===== config.mk =====
export PLATFORM = ihp-sg13g2
export DESIGN_NAME = unit_data_receiver
export DESIGN_NICKNAME = d
export VERILOG_FILES = /design/src/rtl/nn_loader_pkg.sv /design/src/rtl/unit_data_receiver_reg_file.sv /design/src/rtl/unit_data_receiver.sv
export SDC_FILE = /design/constraint.sdc
export NUM_CORES = 1
export LEC_CHECK = 0
export BUFFER_PORTS_ARGS = -buffer_cell sg13g2_buf_4
export CORE_MARGIN = 20
export CORE_UTILIZATION = 63
export CTS_CLUSTER_SIZE = 5
export DETAILED_ROUTE_END_ITERATION = 16
export GPL_ROUTABILITY_DRIVEN = 0
export GPL_TIMING_DRIVEN = 0
export PLACE_DENSITY_LB_ADDON = 0.1
export SLEW_MARGIN = 10
export SYNTH_ARGS = -nofsm -noshare
export SYNTH_HDL_FRONTEND = slang
export SYNTH_HIERARCHICAL = 1
export SYNTH_SLANG_ARGS = --single-unit

===== constraint.sdc =====
create_clock -name clk -period 2.1 [get_ports clk]
set_clock_uncertainty 0.15 [all_clocks]
set_input_delay 0.105 -clock clk [delete_from_list [all_inputs] [get_ports clk]]
set_output_delay 0.105 -clock clk [all_outputs]
set_load 0.05 [all_outputs]

===== src/rtl/nn_loader_pkg.sv =====
// Shared definitions for the ROM loader / unit receiver / network controller path.
package nn_loader_pkg;

  // Default bus geometry, shared by the loader and the network controller.
  localparam int DEF_DATA_W    = 32;
  localparam int DEF_NUM_UNITS = 4;
  localparam int DEF_ADDR_W    = 2;

  // Receiver sequencing states.
  typedef enum logic [1:0] {
    ST_IDLE   = 2'd0,
    ST_STREAM = 2'd1,
    ST_DONE   = 2'd2
  } rx_state_t;

endpackage


===== src/rtl/unit_data_receiver_reg_file.sv =====
// Unit word storage with a written-slot mask. all_written folds in the
// write happening this cycle so a write coinciding with start still counts.
module unit_reg_file
  import nn_loader_pkg::*;
#(
  parameter int DATA_W    = DEF_DATA_W,
  parameter int NUM_UNITS = DEF_NUM_UNITS,
  parameter int ADDR_W    = DEF_ADDR_W
) (
  input  logic              clk,
  input  logic              reset,
  input  logic              i_wr_en,
  input  logic [ADDR_W-1:0] i_wr_addr,
  input  logic [DATA_W-1:0] i_wr_data,
  input  logic              i_clear_mask,
  input  logic [ADDR_W-1:0] i_rd_addr,
  output logic [DATA_W-1:0] o_rd_data,
  output logic              o_all_written
);

  logic [DATA_W-1:0]    r_mem [NUM_UNITS];
  logic [NUM_UNITS-1:0] r_written;
  logic [NUM_UNITS-1:0] w_wr_onehot;

  // Decode the write address into a per-slot strobe (caller guarantees range).
  always_comb begin
    w_wr_onehot = '0;
    for (int i = 0; i < NUM_UNITS; i++)
      w_wr_onehot[i] = i_wr_en && (i_wr_addr == ADDR_W'(i));
  end

  // Word storage; survives the mask clear so the last stream stays readable.
  always_ff @(posedge clk) begin
    if (reset) begin
      for (int i = 0; i < NUM_UNITS; i++) r_mem[i] <= '0;
    end else begin
      for (int i = 0; i < NUM_UNITS; i++)
        if (w_wr_onehot[i]) r_mem[i] <= i_wr_data;
    end
  end

  // Written mask, cleared once a stream has completed.
  always_ff @(posedge clk) begin
    if (reset || i_clear_mask) r_written <= '0;
    else                       r_written <= r_written | w_wr_onehot;
  end

  // Completeness including the same-cycle write.
  assign o_all_written = &(r_written | w_wr_onehot);

  // Combinational read mux.
  always_comb begin
    o_rd_data = '0;
    for (int i = 0; i < NUM_UNITS; i++)
      if (i_rd_addr == ADDR_W'(i)) o_rd_data = r_mem[i];
  end

endmodule


===== src/rtl/unit_data_receiver.sv =====
// Receives unit words from the ROM loader and, on start, streams them in
// index order to the network controller over valid/ready, then pulses done.
module unit_data_receiver
  import nn_loader_pkg::*;
#(
  parameter int DATA_W    = DEF_DATA_W,
  parameter int NUM_UNITS = DEF_NUM_UNITS,
  parameter int ADDR_W    = DEF_ADDR_W
) (
  input  logic              clk,
  input  logic              reset,
  input  logic              i_wr_en,
  input  logic [ADDR_W-1:0] i_wr_addr,
  input  logic [DATA_W-1:0] i_wr_data,
  input  logic              i_start_in,
  output logic [DATA_W-1:0] o_out_data,
  output logic [ADDR_W-1:0] o_out_index,
  output logic              o_out_valid,
  input  logic              i_out_ready,
  output logic              o_out_last,
  output logic              o_busy,
  output logic              o_done,
  output logic              o_err_incomplete,
  output logic              o_err_overrun
);

  localparam logic [ADDR_W-1:0] LAST_IDX = ADDR_W'(NUM_UNITS - 1);

  rx_state_t         r_state, w_next;
  logic [ADDR_W-1:0] r_index;
  logic              r_err_inc, r_err_ovr;
  logic [DATA_W-1:0] w_rd_data;
  logic              w_all_written, w_idle, w_addr_ok, w_wr_accept;
  logic              w_hs, w_start_ok, w_start_bad;

  assign w_idle      = (r_state == ST_IDLE);
  assign w_addr_ok   = ({1'b0, i_wr_addr} < (ADDR_W + 1)'(NUM_UNITS));
  assign w_wr_accept = i_wr_en && w_idle && w_addr_ok;
  assign w_hs        = (r_state == ST_STREAM) && i_out_ready;
  assign w_start_ok  = w_idle && i_start_in && w_all_written;
  assign w_start_bad = w_idle && i_start_in && !w_all_written;

  unit_reg_file #(
    .DATA_W   (DATA_W),
    .NUM_UNITS(NUM_UNITS),
    .ADDR_W   (ADDR_W)
  ) u_regs (
    .clk          (clk),
    .reset        (reset),
    .i_wr_en      (w_wr_accept),
    .i_wr_addr    (i_wr_addr),
    .i_wr_data    (i_wr_data),
    .i_clear_mask (r_state == ST_DONE),
    .i_rd_addr    (r_index),
    .o_rd_data    (w_rd_data),
    .o_all_written(w_all_written)
  );

  // State register.
  always_ff @(posedge clk) begin
    if (reset) r_state <= ST_IDLE;
    else       r_state <= w_next;
  end

  // Next state: start only on a complete mask, DONE after the last handshake.
  always_comb begin
    w_next = r_state;
    case (r_state)
      ST_IDLE:   if (w_start_ok) w_next = ST_STREAM;
      ST_STREAM: if (w_hs && r_index == LAST_IDX) w_next = ST_DONE;
      ST_DONE:   w_next = ST_IDLE;
      default:   w_next = ST_IDLE;
    endcase
  end

  // Outputs; data and index read straight from registers so they hold under stall.
  always_comb begin
    o_out_valid = 1'b0;
    o_busy      = 1'b0;
    o_done      = 1'b0;
    o_out_last  = 1'b0;
    o_out_data  = '0;
    o_out_index = '0;
    case (r_state)
      ST_STREAM: begin
        o_out_valid = 1'b1;
        o_busy      = 1'b1;
        o_out_data  = w_rd_data;
        o_out_index = r_index;
        o_out_last  = (r_index == LAST_IDX);
      end
      ST_DONE: begin
        o_busy = 1'b1;
        o_done = 1'b1;
      end
      default: ;
    endcase
  end

  // Stream index: reset on start and after completion, advance per handshake.
  always_ff @(posedge clk) begin
    if (reset || r_state == ST_DONE || w_start_ok) r_index <= '0;
    else if (w_hs && r_index != LAST_IDX)          r_index <= r_index + 1'b1;
  end

  // Sticky error flags; they only report, never stall.
  always_ff @(posedge clk) begin
    if (reset) begin
      r_err_inc <= 1'b0;
      r_err_ovr <= 1'b0;
    end else begin
      if (w_start_bad)                           r_err_inc <= 1'b1;
      if (i_wr_en && (!w_idle || !w_addr_ok))    r_err_ovr <= 1'b1;
    end
  end

  assign o_err_incomplete = r_err_inc;
  assign o_err_overrun    = r_err_ovr;

endmodule


; ---- Yosys cells after proc, flatten, opt, wreduce, memory -nomap -nowiden
; Memories as Yosys holds them, arrays and structs flattened.
; Cells that the tools add are included.
; W data, S select, Z words.
[op_classes]
n_reduce_logical = 22
n_mux = 31
n_eq_ne = 11
n_addsub = 1
bitwise_logic = 5
[ops]
columns = cell, n
row1 = $mux W32, 9
row2 = $mux W1, 18
row3 = $logic_and A1 B1 Y1, 12
row4 = $eq A2 B2 Y1 const B, 5
row5 = $eq A2 B1 Y1 const B, 3
row6 = $logic_not A2 Y1, 3
row7 = $mux W2, 3
row8 = $ne A2 B1 Y1 const B, 2
row9 = $or A1 B1 Y1, 4
row10 = $or A4 B4 Y4, 1
row11 = $pmux W2 S2, 1
row12 = $reduce_and A4 Y1, 1
row13 = $add A2 B1 Y2 const B, 1
row14 = $logic_not A1 Y1, 2
row15 = $logic_or A1 B1 Y1, 2
row16 = $ne A2 B2 Y1 const B, 1
row17 = $reduce_and A2 Y1, 1
row18 = $reduce_or A2 Y1, 1
[totals]
register_bits = 10
mem_count = 1
in_bits = 39
mem_bits_rw = 128
output_inout_bits = 40
wordCells = 76
[mem_list]
columns = memory, depth, word_bits, rd, rd_clocked_by_memory_dff, write_ports, line
row1 = u_regs.r_mem, 4, 32, 4, 0, 4, unit_data_receiver_reg_file.sv:21  ; logic [DATA_W-1:0] r_mem [NUM_UNITS];

; ---- Longest topological paths before layout
; Gate-level depths: netlist of the first run.
[logic_depth]
word_depth = 8
depth_mapped = 10

; ---- By module
; Netlist of the first run, hierarchy kept.
[by_module_without_submodules]
columns = module, seq_area_each_um2, area_per_inst_um2, instances, cells_each
row1 = unit_reg_file, 6466.5, 12047.5, 1, 596
row2 = unit_data_receiver, 293.9, 923.5, 1, 71

; ---- Worst setup path before layout of the first run
; OpenSTA, ideal clock, no wires.
[synth_timing]
path_kind = reg-to-reg
startpoint = reg r_state[0]
endpoint = reg r_index[0]
path_stages_with_launch = 11
setup_time_ps = 124
path_buffers = 2
synth_period_minus_slack_ps = 1359
path_slack_ps = 741
t_arrival_ps = 1085
cell_sequence = dfrbpq_1 nor2_1 and2_1 and2_1 buf_2 buf_2 a22oi_1 nor2_1 a21oi_1 o21ai_1 nor3_1
[synth_between]
elab_chain_len = 7
[synth_rtl]
columns = element, line
row1 = "start, declared", unit_data_receiver.sv:29  ; rx_state_t r_state, w_next;
row2 = "start signal, assigned", unit_data_receiver.sv:62  ; else r_state <= w_next;
row3 = $logic_not A2 Y1 *, unit_data_receiver.sv:36  ; assign w_idle = (r_state == ST_IDLE);
row4 = $logic_and A1 B1 Y1 *, unit_data_receiver.sv:38  ; assign w_wr_accept = i_wr_en && w_idle && w_addr_ok;
row5 = named net w_wr_accept, unit_data_receiver.sv:33  ; logic w_all_written, w_idle, w_addr_ok, w_wr_accept;
row6 = $logic_and A1 B1 Y1, unit_data_receiver_reg_file.sv:29  ; w_wr_onehot[i] = i_wr_en && (i_wr_addr == ADDR_W'(i));
row7 = $or A4 B4 Y4 *, unit_data_receiver_reg_file.sv:49  ; assign o_all_written = &(r_written | w_wr_onehot);
row8 = $reduce_and A4 Y1 *, unit_data_receiver_reg_file.sv:49
row9 = named net w_all_written, unit_data_receiver.sv:33
row10 = $logic_and A1 B1 Y1 *, unit_data_receiver.sv:40  ; assign w_start_ok = w_idle && i_start_in && w_all_written;
row11 = $logic_or A1 B1 Y1 *, unit_data_receiver.sv:102  ; if (reset || r_state == ST_DONE || w_start_ok) r_index <= '0;
row12 = "end signal, assigned", unit_data_receiver.sv:103  ; else if (w_hs && r_index != LAST_IDX) r_index <= r_index + 1'b1;
row13 = "end, declared", unit_data_receiver.sv:30  ; logic [ADDR_W-1:0] r_index;
; Mark *: on every way through the listed nets, which the timed path passes. The rest lies on a longest branch.
; A chain may end at the register's enable or synchronous reset.

; ---- Worst setup path after layout of the first run
[layout_timing]
startpoint = reg r_index[0]
endpoint = out o_out_data[14]
[layout_between]
elab_chain_len = 6
[layout_rtl]
columns = element, line
row1 = $logic_not A2 Y1, unit_data_receiver_reg_file.sv:55  ; if (i_rd_addr == ADDR_W'(i)) o_rd_data = r_mem[i];
row2 = $mux W32 (3 in a row), unit_data_receiver_reg_file.sv:55
row3 = $mux W32 *, unit_data_receiver_reg_file.sv:55
row4 = named net w_rd_data[14], unit_data_receiver.sv:32  ; logic [DATA_W-1:0] w_rd_data;
row5 = $mux W32 *, unit_data_receiver.sv:84  ; case (r_state)
row6 = "end, declared", unit_data_receiver.sv:16  ; output logic [DATA_W-1:0] o_out_data,
; Marked as above.

==> impl_results.md, run 1 <==
* Pin count of the biggest net entering global routing at 17
* WL final at 34000 um
* Status: finished with violations
* DIE AREA at 33700 um2
* ANT cells at 0
* Initial antenna violation count at 0
* Max VDD drop at 3.16 mV
* Worst hold path depth at 3
* First-pass GRT wire length at 51200 um
* Crit start category: register
* Hold Crit Class: in -> reg
* Core area at 20000 um2
* Final Cycle Share at 0.958
* Post-synthesis sequential area ratio at 0.521
* Post-Synthesis Cells at 667
* Sink Count at 138
* Crit path time final at 2010 ps
* Max_slew headroom at 0.836
* Post-route ant nets at 0
* Design area at 17700 um2
* DRC at 0
* Fillcell total at 540
* Hold Vio Cnt, Final at 0
* Slack of the critical path at 87.5 ps
* Setup WS pre-CTS at 261 ps
* Critical Path, Cell by Cell: buf_2 -> buf_4 -> buf_1 -> mux4_1 -> and2_1 -> buf_4
* FF-to-FF Start: r_state[0]$_SDFFE_PP0P_
* HP Start: reset
* IO Count at 79
* Number of global-route vias before repair at 6653
* Final setup fails at 0
* CTS tree: done
* Fmax at 0.497 GHz
* Die extent in y at 183 um
* Reg clk slew, reported paths at 20 ps
* CTS root buffer: buf_8
* Via count at 6658
* WP data required at 1850 ps
* Cell Rows at 37
* Clk Latency, worst-skew pair at 360 ps
* P&R area growth vs syn at 36.1%
* DP Wirelength at 22400 um
* Vias per cell at 6.46
* PD cells at 422 nW/um2
* Die width at 183 um
* Max-fanout violation count at 1
* Longest Clk Path Bufs at 3
* CP Launch Point: r_index[0]$_SDFFE_PP0P_
* Final nets at 1061
* CP max stage cell: buf_1
* Failing checks: fanout limit
* Total Power at 7.45 mW
* Leak Pwr at 330 nW
* Port-buffer cells at 77
* H-tree depth at 5
* Slew @ Worst Pin at 411 ps
* CP Capture Type: primary output
* Setup_tns at 0 ps
* Drt initial violations at 644
* Remaining Overflow, GRT at 0
* Unrepaired setup endpoints after global routing: false
* Crit Path Class: reg -> out
* DRT Pass-1 Iters at 5
* N_taps at 0
* Synthesized area per cell at 19.4 um2
* Synth Cell Area at 13000 um2
* Fraction of layout cells with a size suffix above 1 at 0.190
* Arrival @ worst endpoint at 1760 ps
* Post-CTS Setup Repair Bufs at 0
* YS warnings at 4
* Synthesized flop and latch total at 138
* Max-slew violation count at 0
* Post-synthesis cell type count at 29
* Crit path top cell by count: buf_4
* DR WL/cell at 33.0 um
* Max_cap viols at 0
* All-Layer GR Usage at 0.136
* Post-DP Area at 15500 um2
* Max stage delay on crit path at 340 ps
* Initial Util at 0.648
* CTS Buf Count at 49
* Worst-path fanout max at 8
* Worst r2r path cells at 10
[state kept, by name, summed over array words and instances, names as in the netlist]
signal and cells:
o_err_overrun 1, r_index 2, r_state 2, o_err_incomplete 1, u_regs/r_mem 128, u_regs/r_written 4
[timing repair]
action | CTS | global route
pin swaps | 0 | 0
setup endpoints to repair | 1 | 17
resized for setup | 1 | 3
hold endpoints to repair | 137 | 0
hold buffers | 39 | 0
[metal layers]
layer   global-route usage  vias to the layer above  routed length [um]
Metal1                   -                     3008                   -
Metal2               0.359                     3116               16700
Metal3               0.192                      528               13500
Metal4              0.0149                        6                3730
Metal5                   0                        -                  50
[worst paths after layout]
path | slack, ps | end
setup reg to reg | 200 | u_regs/r_mem[2][17]$_SDFFCE_PN0P_
hold reg to reg | 150 | o_err_incomplete$_SDFFE_PP0P_
hold / removal | 130 | o_err_incomplete$_SDFFE_PP0P_
setup / recovery | 90 | o_out_data[14]
[critical path, delay by kind of cell, from the launching register on]
| family | cells | cell delay, ps |
|---|---|---|
| flops | 1 | 210 |
| simple gates | 1 | 90 |
| buf+inv | 4 | 760 |
| mux | 1 | 330 |
[Yosys cell counts, drive strengths merged]
| master | instances | area, um2 |
|---|---|---|
| a21o | 35 | 445 |
| a21oi | 8 | 72.6 |
| a22oi | 2 | 21.7 |
| and2 | 36 | 327 |
| and3 | 32 | 406 |
| and4 | 1 | 14.5 |
| buf | 59 | 1080 |
| dfrbpq | 138 | 6760 |
| inv | 101 | 562 |
| mux2 | 2 | 39.9 |
| mux4 | 32 | 1220 |
| nand2 | 1 | 7.26 |
| nand2b | 1 | 14.5 |
| nand3 | 96 | 871 |
| nand3b | 1 | 12.7 |
| nor2 | 5 | 39.9 |
| nor2b | 7 | 74.4 |
| nor3 | 6 | 54.4 |
| nor4 | 2 | 21.8 |
| o21ai | 99 | 898 |
| or2 | 1 | 10.9 |
| tiehi | 2 | 14.5 |
[cell families after synthesis]
| group | share of synthesized area |
|---|---|
| other | 0.00112 |
| AND/OR/NAND/NOR | 0.143 |
| multiplexers | 0.0971 |
| buffers and inverters | 0.127 |
| flip-flops | 0.521 |
| AO/OA/AOI/OAI | 0.111 |
[report_power, final]
group / total (mW) / internal [mW] / switching (mW)
logic: 0.457 / 0.212 / 0.245
clock network: 3.29 / 2.27 / 1.02
registers: 3.70 / 3.67 / 0.0330
[placed cells by master (no fill, tap or decap), drive strengths merged]
master,instances
buf,237
nand3,96
nor2,5
a21oi,8
dlygate4sd3,39
nor3,6
nand3b,1
inv,111
and3,32
and2,36
mux2,2
dfrbpq,138
or2,1
nand2b,1
nand2,1
a22oi,2
tiehi,138
mux4,32
nor4,2
nor2b,7
a21o,35
o21ai,99
and4,1
[metrics by stage]
step                 util  hold slack (ps)  std cells
floorplan               -             7.72        803
global placement    0.754              107        880
detailed placement  0.772              107        932
CTS                 0.882              114       1030
global route        0.883              126       1030
finish              0.883              131       1030
[layout make-up]
cell class / count / area (um2) / share of cell area
flip-flops and latches: 138 / 6760 / 0.383
tie cells: 138 / 1000 / 0.0567
clock inverters: 10 / 54.4 / 0.00308
multi-input cells: 367 / 4550 / 0.258
plain buffers: 59 / 1080 / 0.0614
repair buffers: 168 / 2140 / 0.121
clock buffers: 49 / 1500 / 0.0852
inverters: 101 / 562 / 0.0319
(Power assumes the default switching activity.)
==> run 2: changes to the inputs <==
--- a/config.mk
+++ b/config.mk
@@ -8,6 +8,7 @@
 export BUFFER_PORTS_ARGS = -buffer_cell sg13g2_buf_4
 export CORE_MARGIN = 20
 export CORE_UTILIZATION = 63
+export CTS_BUF_LIST = sg13g2_buf_8 sg13g2_buf_16
 export CTS_CLUSTER_SIZE = 5
 export DETAILED_ROUTE_END_ITERATION = 16
 export GPL_ROUTABILITY_DRIVEN = 0
==> constraint.sdc (replaced) <==
create_clock -name clk -period 2.1 [get_ports clk]
set_clock_uncertainty 0.15 [all_clocks]
set_input_delay 0.21 -clock clk [delete_from_list [all_inputs] [get_ports clk]]
set_output_delay 0.21 -clock clk [all_outputs]
set_load 0.05 [all_outputs]
==> impl_results.md, run 2 (same netlist as run 1, synthesis figures left out) <==
* Reg clk slew, reported paths at 20 ps
* Max VDD drop at 2.75 mV
* Post-route insts no fill at 1029
* IO Count at 79
* Design area at 17600 um2
* CP Capture Type: primary output
* Number of global-route vias before repair at 6580
* Final Cycle Share at 0.950
* N_taps at 0
* DP Wirelength at 22400 um
* Max-slew violation count at 0
* DIE AREA at 33700 um2
* Top routing layer in use: Metal5
* Longest Clk Path Bufs at 3
* Post-DP Area at 15500 um2
* Fillcell total at 545
* Cell count after placement at 932
* Final Core Density at 0.882
* Max-fanout violation count at 1
* Unrepaired setup endpoints after global routing: false
* Max_slew headroom at 0.888
* Cell Rows at 37
* Slew @ Worst Pin at 282 ps
* Setup_tns at 0 ps
* Worst-path fanout max at 8
* Hold Crit Class: in -> reg
* Pin count of the biggest net entering global routing at 17
* Status: finished with violations
* Total Power at 7.41 mW
* Clk Latency, worst-skew pair at 360 ps
* CTS Buf Count at 49
* Multi-input logic area at 4550 um2
* ANT cells at 0
* Remaining Overflow, GRT at 0
* First-pass GRT wire length at 49200 um
* Wire length on Metal2 at 16400 um
* Crit Path Class: reg -> out
* Reg area at 6760 um2
* Most frequent cells in the layout: dfrbpq_1 (138), tiehi (138), inv_1 (110), o21ai_1 (99), nand3_1 (96)
* All-Layer GR Usage at 0.130
* Arrival @ worst endpoint at 1630 ps
* Sink Count at 138
* H-tree depth at 5
* Metal3 Wirelength at 13200 um
* Initial antenna violation count at 0
* Leak Pwr at 329 nW
* Core area at 20000 um2
* Die extent in y at 183 um
* CTS tree: done
* CTS root buffer: buf_8
* Vias per cell at 6.27
* Via count at 6451
* Die width at 183 um
* Post-route ant nets at 0
* Hold Vio Cnt, Final at 0
* Fmax at 0.501 GHz
* Initial Util at 0.648
* Port-buffer cells at 77
* Failing checks: fanout limit
* PD cells at 420 nW/um2
* DRC at 0
* P&R area growth vs syn at 36.0%
* Crit start category: register
* Largest regs: u_regs/r_mem x128, u_regs/r_written x4
* Drt initial violations at 465
* Largest Register: u_regs/r_mem
* DRT Pass-1 Iters at 4
* WL final at 32500 um
* WL Metal4 at 2820 um
* WP data required at 1740 ps
* Final setup fails at 0
* Max_cap viols at 0
* Fraction of layout cells with a size suffix above 1 at 0.193
* Final nets at 1060
* Crit path time final at 1990 ps
* DR WL/cell at 31.6 um
* Max reg flops at 128
## run 2: cell types whose count changed in the layout (fill, tap and decap cells not counted), sizes merged
cell | previous run | this run
dlygate4sd3 | 39 | 38
## run 2: routing by layer
metal   global-route usage  vias to the layer above
Metal5            0.000627                        -
Metal4             0.00911                       14
Metal3               0.187                      429
Metal2               0.343                     3009
Metal1                   -                     2999
## run 2: area by class of cell
type / instances / area share
plain buffers: 59 / 0.0614
clock buffers: 49 / 0.0852
clock inverters: 10 / 0.00308
inverters: 101 / 0.0319
multi-input cells: 367 / 0.258
flip-flops and latches: 138 / 0.383
tie cells: 138 / 0.0568
repair buffers: 167 / 0.121
## run 2: path summary, 6_finish.rpt
kind / startpoint / endpoint / slack [ps] / depth (start not counted)
setup / recovery: r_index[1]$_SDFFE_PP0P_ / o_out_data[8] / 110 / 6
hold / removal: i_wr_en / u_regs/r_written[2]$_SDFF_PP0_ / 90 / 5
setup reg to reg: r_state[0]$_SDFFE_PP0P_ / u_regs/r_mem[2][22]$_SDFFCE_PN0P_ / 210 / 10
hold reg to reg: o_err_incomplete$_SDFFE_PP0P_ / o_err_incomplete$_SDFFE_PP0P_ / 150 / 2
## run 2: what timing repair did
action | CTS | global route
endpoints found under the hold margin | 136 | 0
hold buffers | 38 | 0
setup endpoints to repair | 25 | 9
gates resized for setup | 5 | 2
setup buffers | 0 | 0
## run 2: stage by stage
| step | hold slack, ps | setup WS [ps] |
|---|---|---|
| 6_report | 89.0 | 106 |
| 5_1_grt | 108 | 7.68 |
| 4_1_cts | 74.8 | 34.3 |
| 3_5_place_dp | 133 | 261 |
| 3_3_place_gp | 130 | 506 |
| 2_1_floorplan | 113 | 741 |
## run 2: critical path, cell delays in order (launching register included)
cell and delay [ps]:
dfrbpq_1 230, buf_2 170, buf_1 170, buf_1 280, mux4_1 160, and2_1 120, buf_4 140
## run 2: report_power, final
group	internal, mW	switching [mW]	total [mW]
clock	2.27	0.986	3.25
combinational	0.211	0.241	0.452
sequential	3.67	0.0314	3.70
==> run 3: changes to the inputs <==
--- a/config.mk
+++ b/config.mk
@@ -13,7 +13,7 @@
 export DETAILED_ROUTE_END_ITERATION = 16
 export GPL_ROUTABILITY_DRIVEN = 0
 export GPL_TIMING_DRIVEN = 0
-export PLACE_DENSITY_LB_ADDON = 0.1
+export PLACE_DENSITY = 0.87
 export SLEW_MARGIN = 10
 export SYNTH_ARGS = -nofsm -noshare
 export SYNTH_HDL_FRONTEND = slang
==> impl_results.md, run 3 (same netlist as run 1, synthesis figures left out) <==
* Reg clk slew, reported paths at 20 ps
* Slack of the critical path at 96.1 ps
* Initial Util at 0.648
* Flop2flop setup slack at 110 ps
* GR peak layer: Metal2
* Crit Path Class: reg -> out
* P&R area growth vs syn at 36.1%
* Max_cap viols at 0
* First-pass GRT wire length at 52500 um
* H-tree depth at 5
* Total Power at 7.45 mW
* Reg2reg end: u_regs/r_mem[0][5]$_SDFFCE_PN0P_
* WP data required at 1740 ps
* Fmax at 0.499 GHz
* Clk pwr share at 0.440
* Sw power at 1.30 mW
* Max reg flops at 128
* Sink Count at 138
* Post-DP Area at 15500 um2
* Fraction of layout cells with a size suffix above 1 at 0.194
* Final Cycle Share at 0.954
* DRC at 0
* Largest Register: u_regs/r_mem
* FF-to-FF Start: r_state[0]$_SDFFE_PP0P_
* DIE AREA at 33700 um2
* Design internal power at 6.15 mW
* CTS root buffer: buf_8
* Number of global-route vias before repair at 6797
* Slew @ Worst Pin at 296 ps
* Die extent in y at 183 um
* Crit start category: register
* Largest regs: u_regs/r_mem x128, u_regs/r_written x4
* Post-route ant nets at 0
* Drt initial violations at 621
* Metal3 Wirelength at 13500 um
* Worst r2r path cells at 10
* Setup_tns at 0 ps
* Fillcell total at 538
* DRT Pass-1 Iters at 4
* Max stage delay on crit path at 300 ps
* HP Start: i_wr_en
* Clk Latency, worst-skew pair at 360 ps
* Final setup fails at 0
* Status: finished with violations
* Grt Metal3 use at 0.192
* Design area at 17700 um2
* PD cells at 422 nW/um2
* Port-buffer cells at 77
* N_taps at 0
* Arrival @ worst endpoint at 1640 ps
* ANT cells at 0
* Metal2 GRT Util at 0.371
* WL Metal4 at 4120 um
* Combinational Power Share at 0.062
* Pin count of the biggest net entering global routing at 17
* Initial antenna violation count at 0
* Wire length on Metal2 at 17700 um
* Remaining Overflow, GRT at 0
* CP Capture Type: primary output
* CP max stage cell: mux4_1
* DR WL/cell at 34.4 um
* Leak Pwr at 332 nW
* Failing checks: fanout limit
* All-Layer GR Usage at 0.141
* Crit path time final at 2000 ps
* Unrepaired setup endpoints after global routing: false
* Metal4 usage at 0.0263
* Cell Rows at 37
* Post-CTS Setup Repair Bufs at 0
* Max_slew headroom at 0.882
* Vias per cell at 6.59
* WHS at 90.3 ps
* Hold Vio Cnt, Final at 0
* CTS tree: done
* Switching power share of the total at 0.174
* Setup WS pre-CTS at 236 ps
* Max VDD drop at 3.80 mV
* Critical Path, Cell by Cell: buf_2 -> buf_4 -> buf_2 -> mux4_1 -> and2_1 -> buf_4
* Max-slew violation count at 0
* Endpoint, Worst Hold: u_regs/r_written[2]$_SDFF_PP0_
* Via count at 6779
* Worst-path fanout max at 8
* CTS Buf Count at 49
* Core area at 20000 um2
* Longest Clk Path Bufs at 3
* Die width at 183 um
* IO Count at 79
* DP Wirelength at 22200 um
* Final nets at 1060
* Most frequent cells in the layout: dfrbpq_1 (138), tiehi (138), inv_1 (110), o21ai_1 (99), nand3_1 (96)
* Sequential power share at 0.498
* Max-fanout violation count at 1
* Hold Crit Class: in -> reg
* Worst hold path depth at 5
* WL final at 35400 um
## run 3: cell count changes in the layout (fill, tap and decap cells not counted)
cell and delta:
buf_4 +1, buf_1 -1
## run 3: how the worst max path moves through the flow
stage	depth (start not counted)	to	start
floorplan	10	r_index[0]$_SDFFE_PP0P_	r_state[0]$_SDFFE_PP0P_
global placement	10	r_index[0]$_SDFFE_PP0P_	r_state[0]$_SDFFE_PP0P_
detailed placement	10	u_regs/r_mem[2][24]$_SDFFCE_PN0P_	r_state[0]$_SDFFE_PP0P_
CTS	6	o_out_data[18]	r_index[1]$_SDFFE_PP0P_
global route	6	o_out_data[14]	r_index[0]$_SDFFE_PP0P_
finish	6	o_out_data[5]	r_index[0]$_SDFFE_PP0P_
## run 3: area by class of cell
type / count / area, um2 / share of cell area
flip-flops and latches: 138 / 6760 / 0.383
plain buffers: 59 / 1080 / 0.0614
multi-input cells: 367 / 4550 / 0.258
inverters: 101 / 562 / 0.0319
clock inverters: 10 / 54.4 / 0.00308
repair buffers: 167 / 2140 / 0.121
clock buffers: 49 / 1500 / 0.0852
tie cells: 138 / 1000 / 0.0567
## run 3: metrics by stage
| step | instances | utilization |
|---|---|---|
| floorplan | 803 | - |
| global placement | 880 | 0.754 |
| detailed placement | 932 | 0.772 |
| CTS | 1029 | 0.882 |
| global route | 1029 | 0.882 |
| finish | 1029 | 0.882 |
## run 3: metal layers
layer,share of wire,vias to the layer above
Metal1,-,3013
Metal2,0.50,3183
Metal3,0.38,553
Metal4,0.12,30
Metal5,0.0047,-
## run 3: critical path, delay by kind of cell, from the launching register on
kind | cells | cell delay, ps
buffers and inverters | 4 | 680
flip-flops | 1 | 220
multiplexers | 1 | 300
AND/OR/NAND/NOR | 1 | 80
## run 3: power by group through the flow
stage	registers, mW	clock network [mW]	logic [mW]
after floorplan	3.72	0	0.232
after global placement	3.72	0	0.346
after detailed placement	3.73	0	0.380
after CTS	3.70	3.24	0.435
after global routing	3.71	3.38	0.487
final	3.71	3.28	0.462
## run 3: timing repair
action | CTS | global route
setup endpoints to repair | 26 | 11
hold buffers | 38 | 0
gates resized for setup | 5 | 4
endpoints found under the hold margin | 136 | 0
gates cloned | 0 | 0
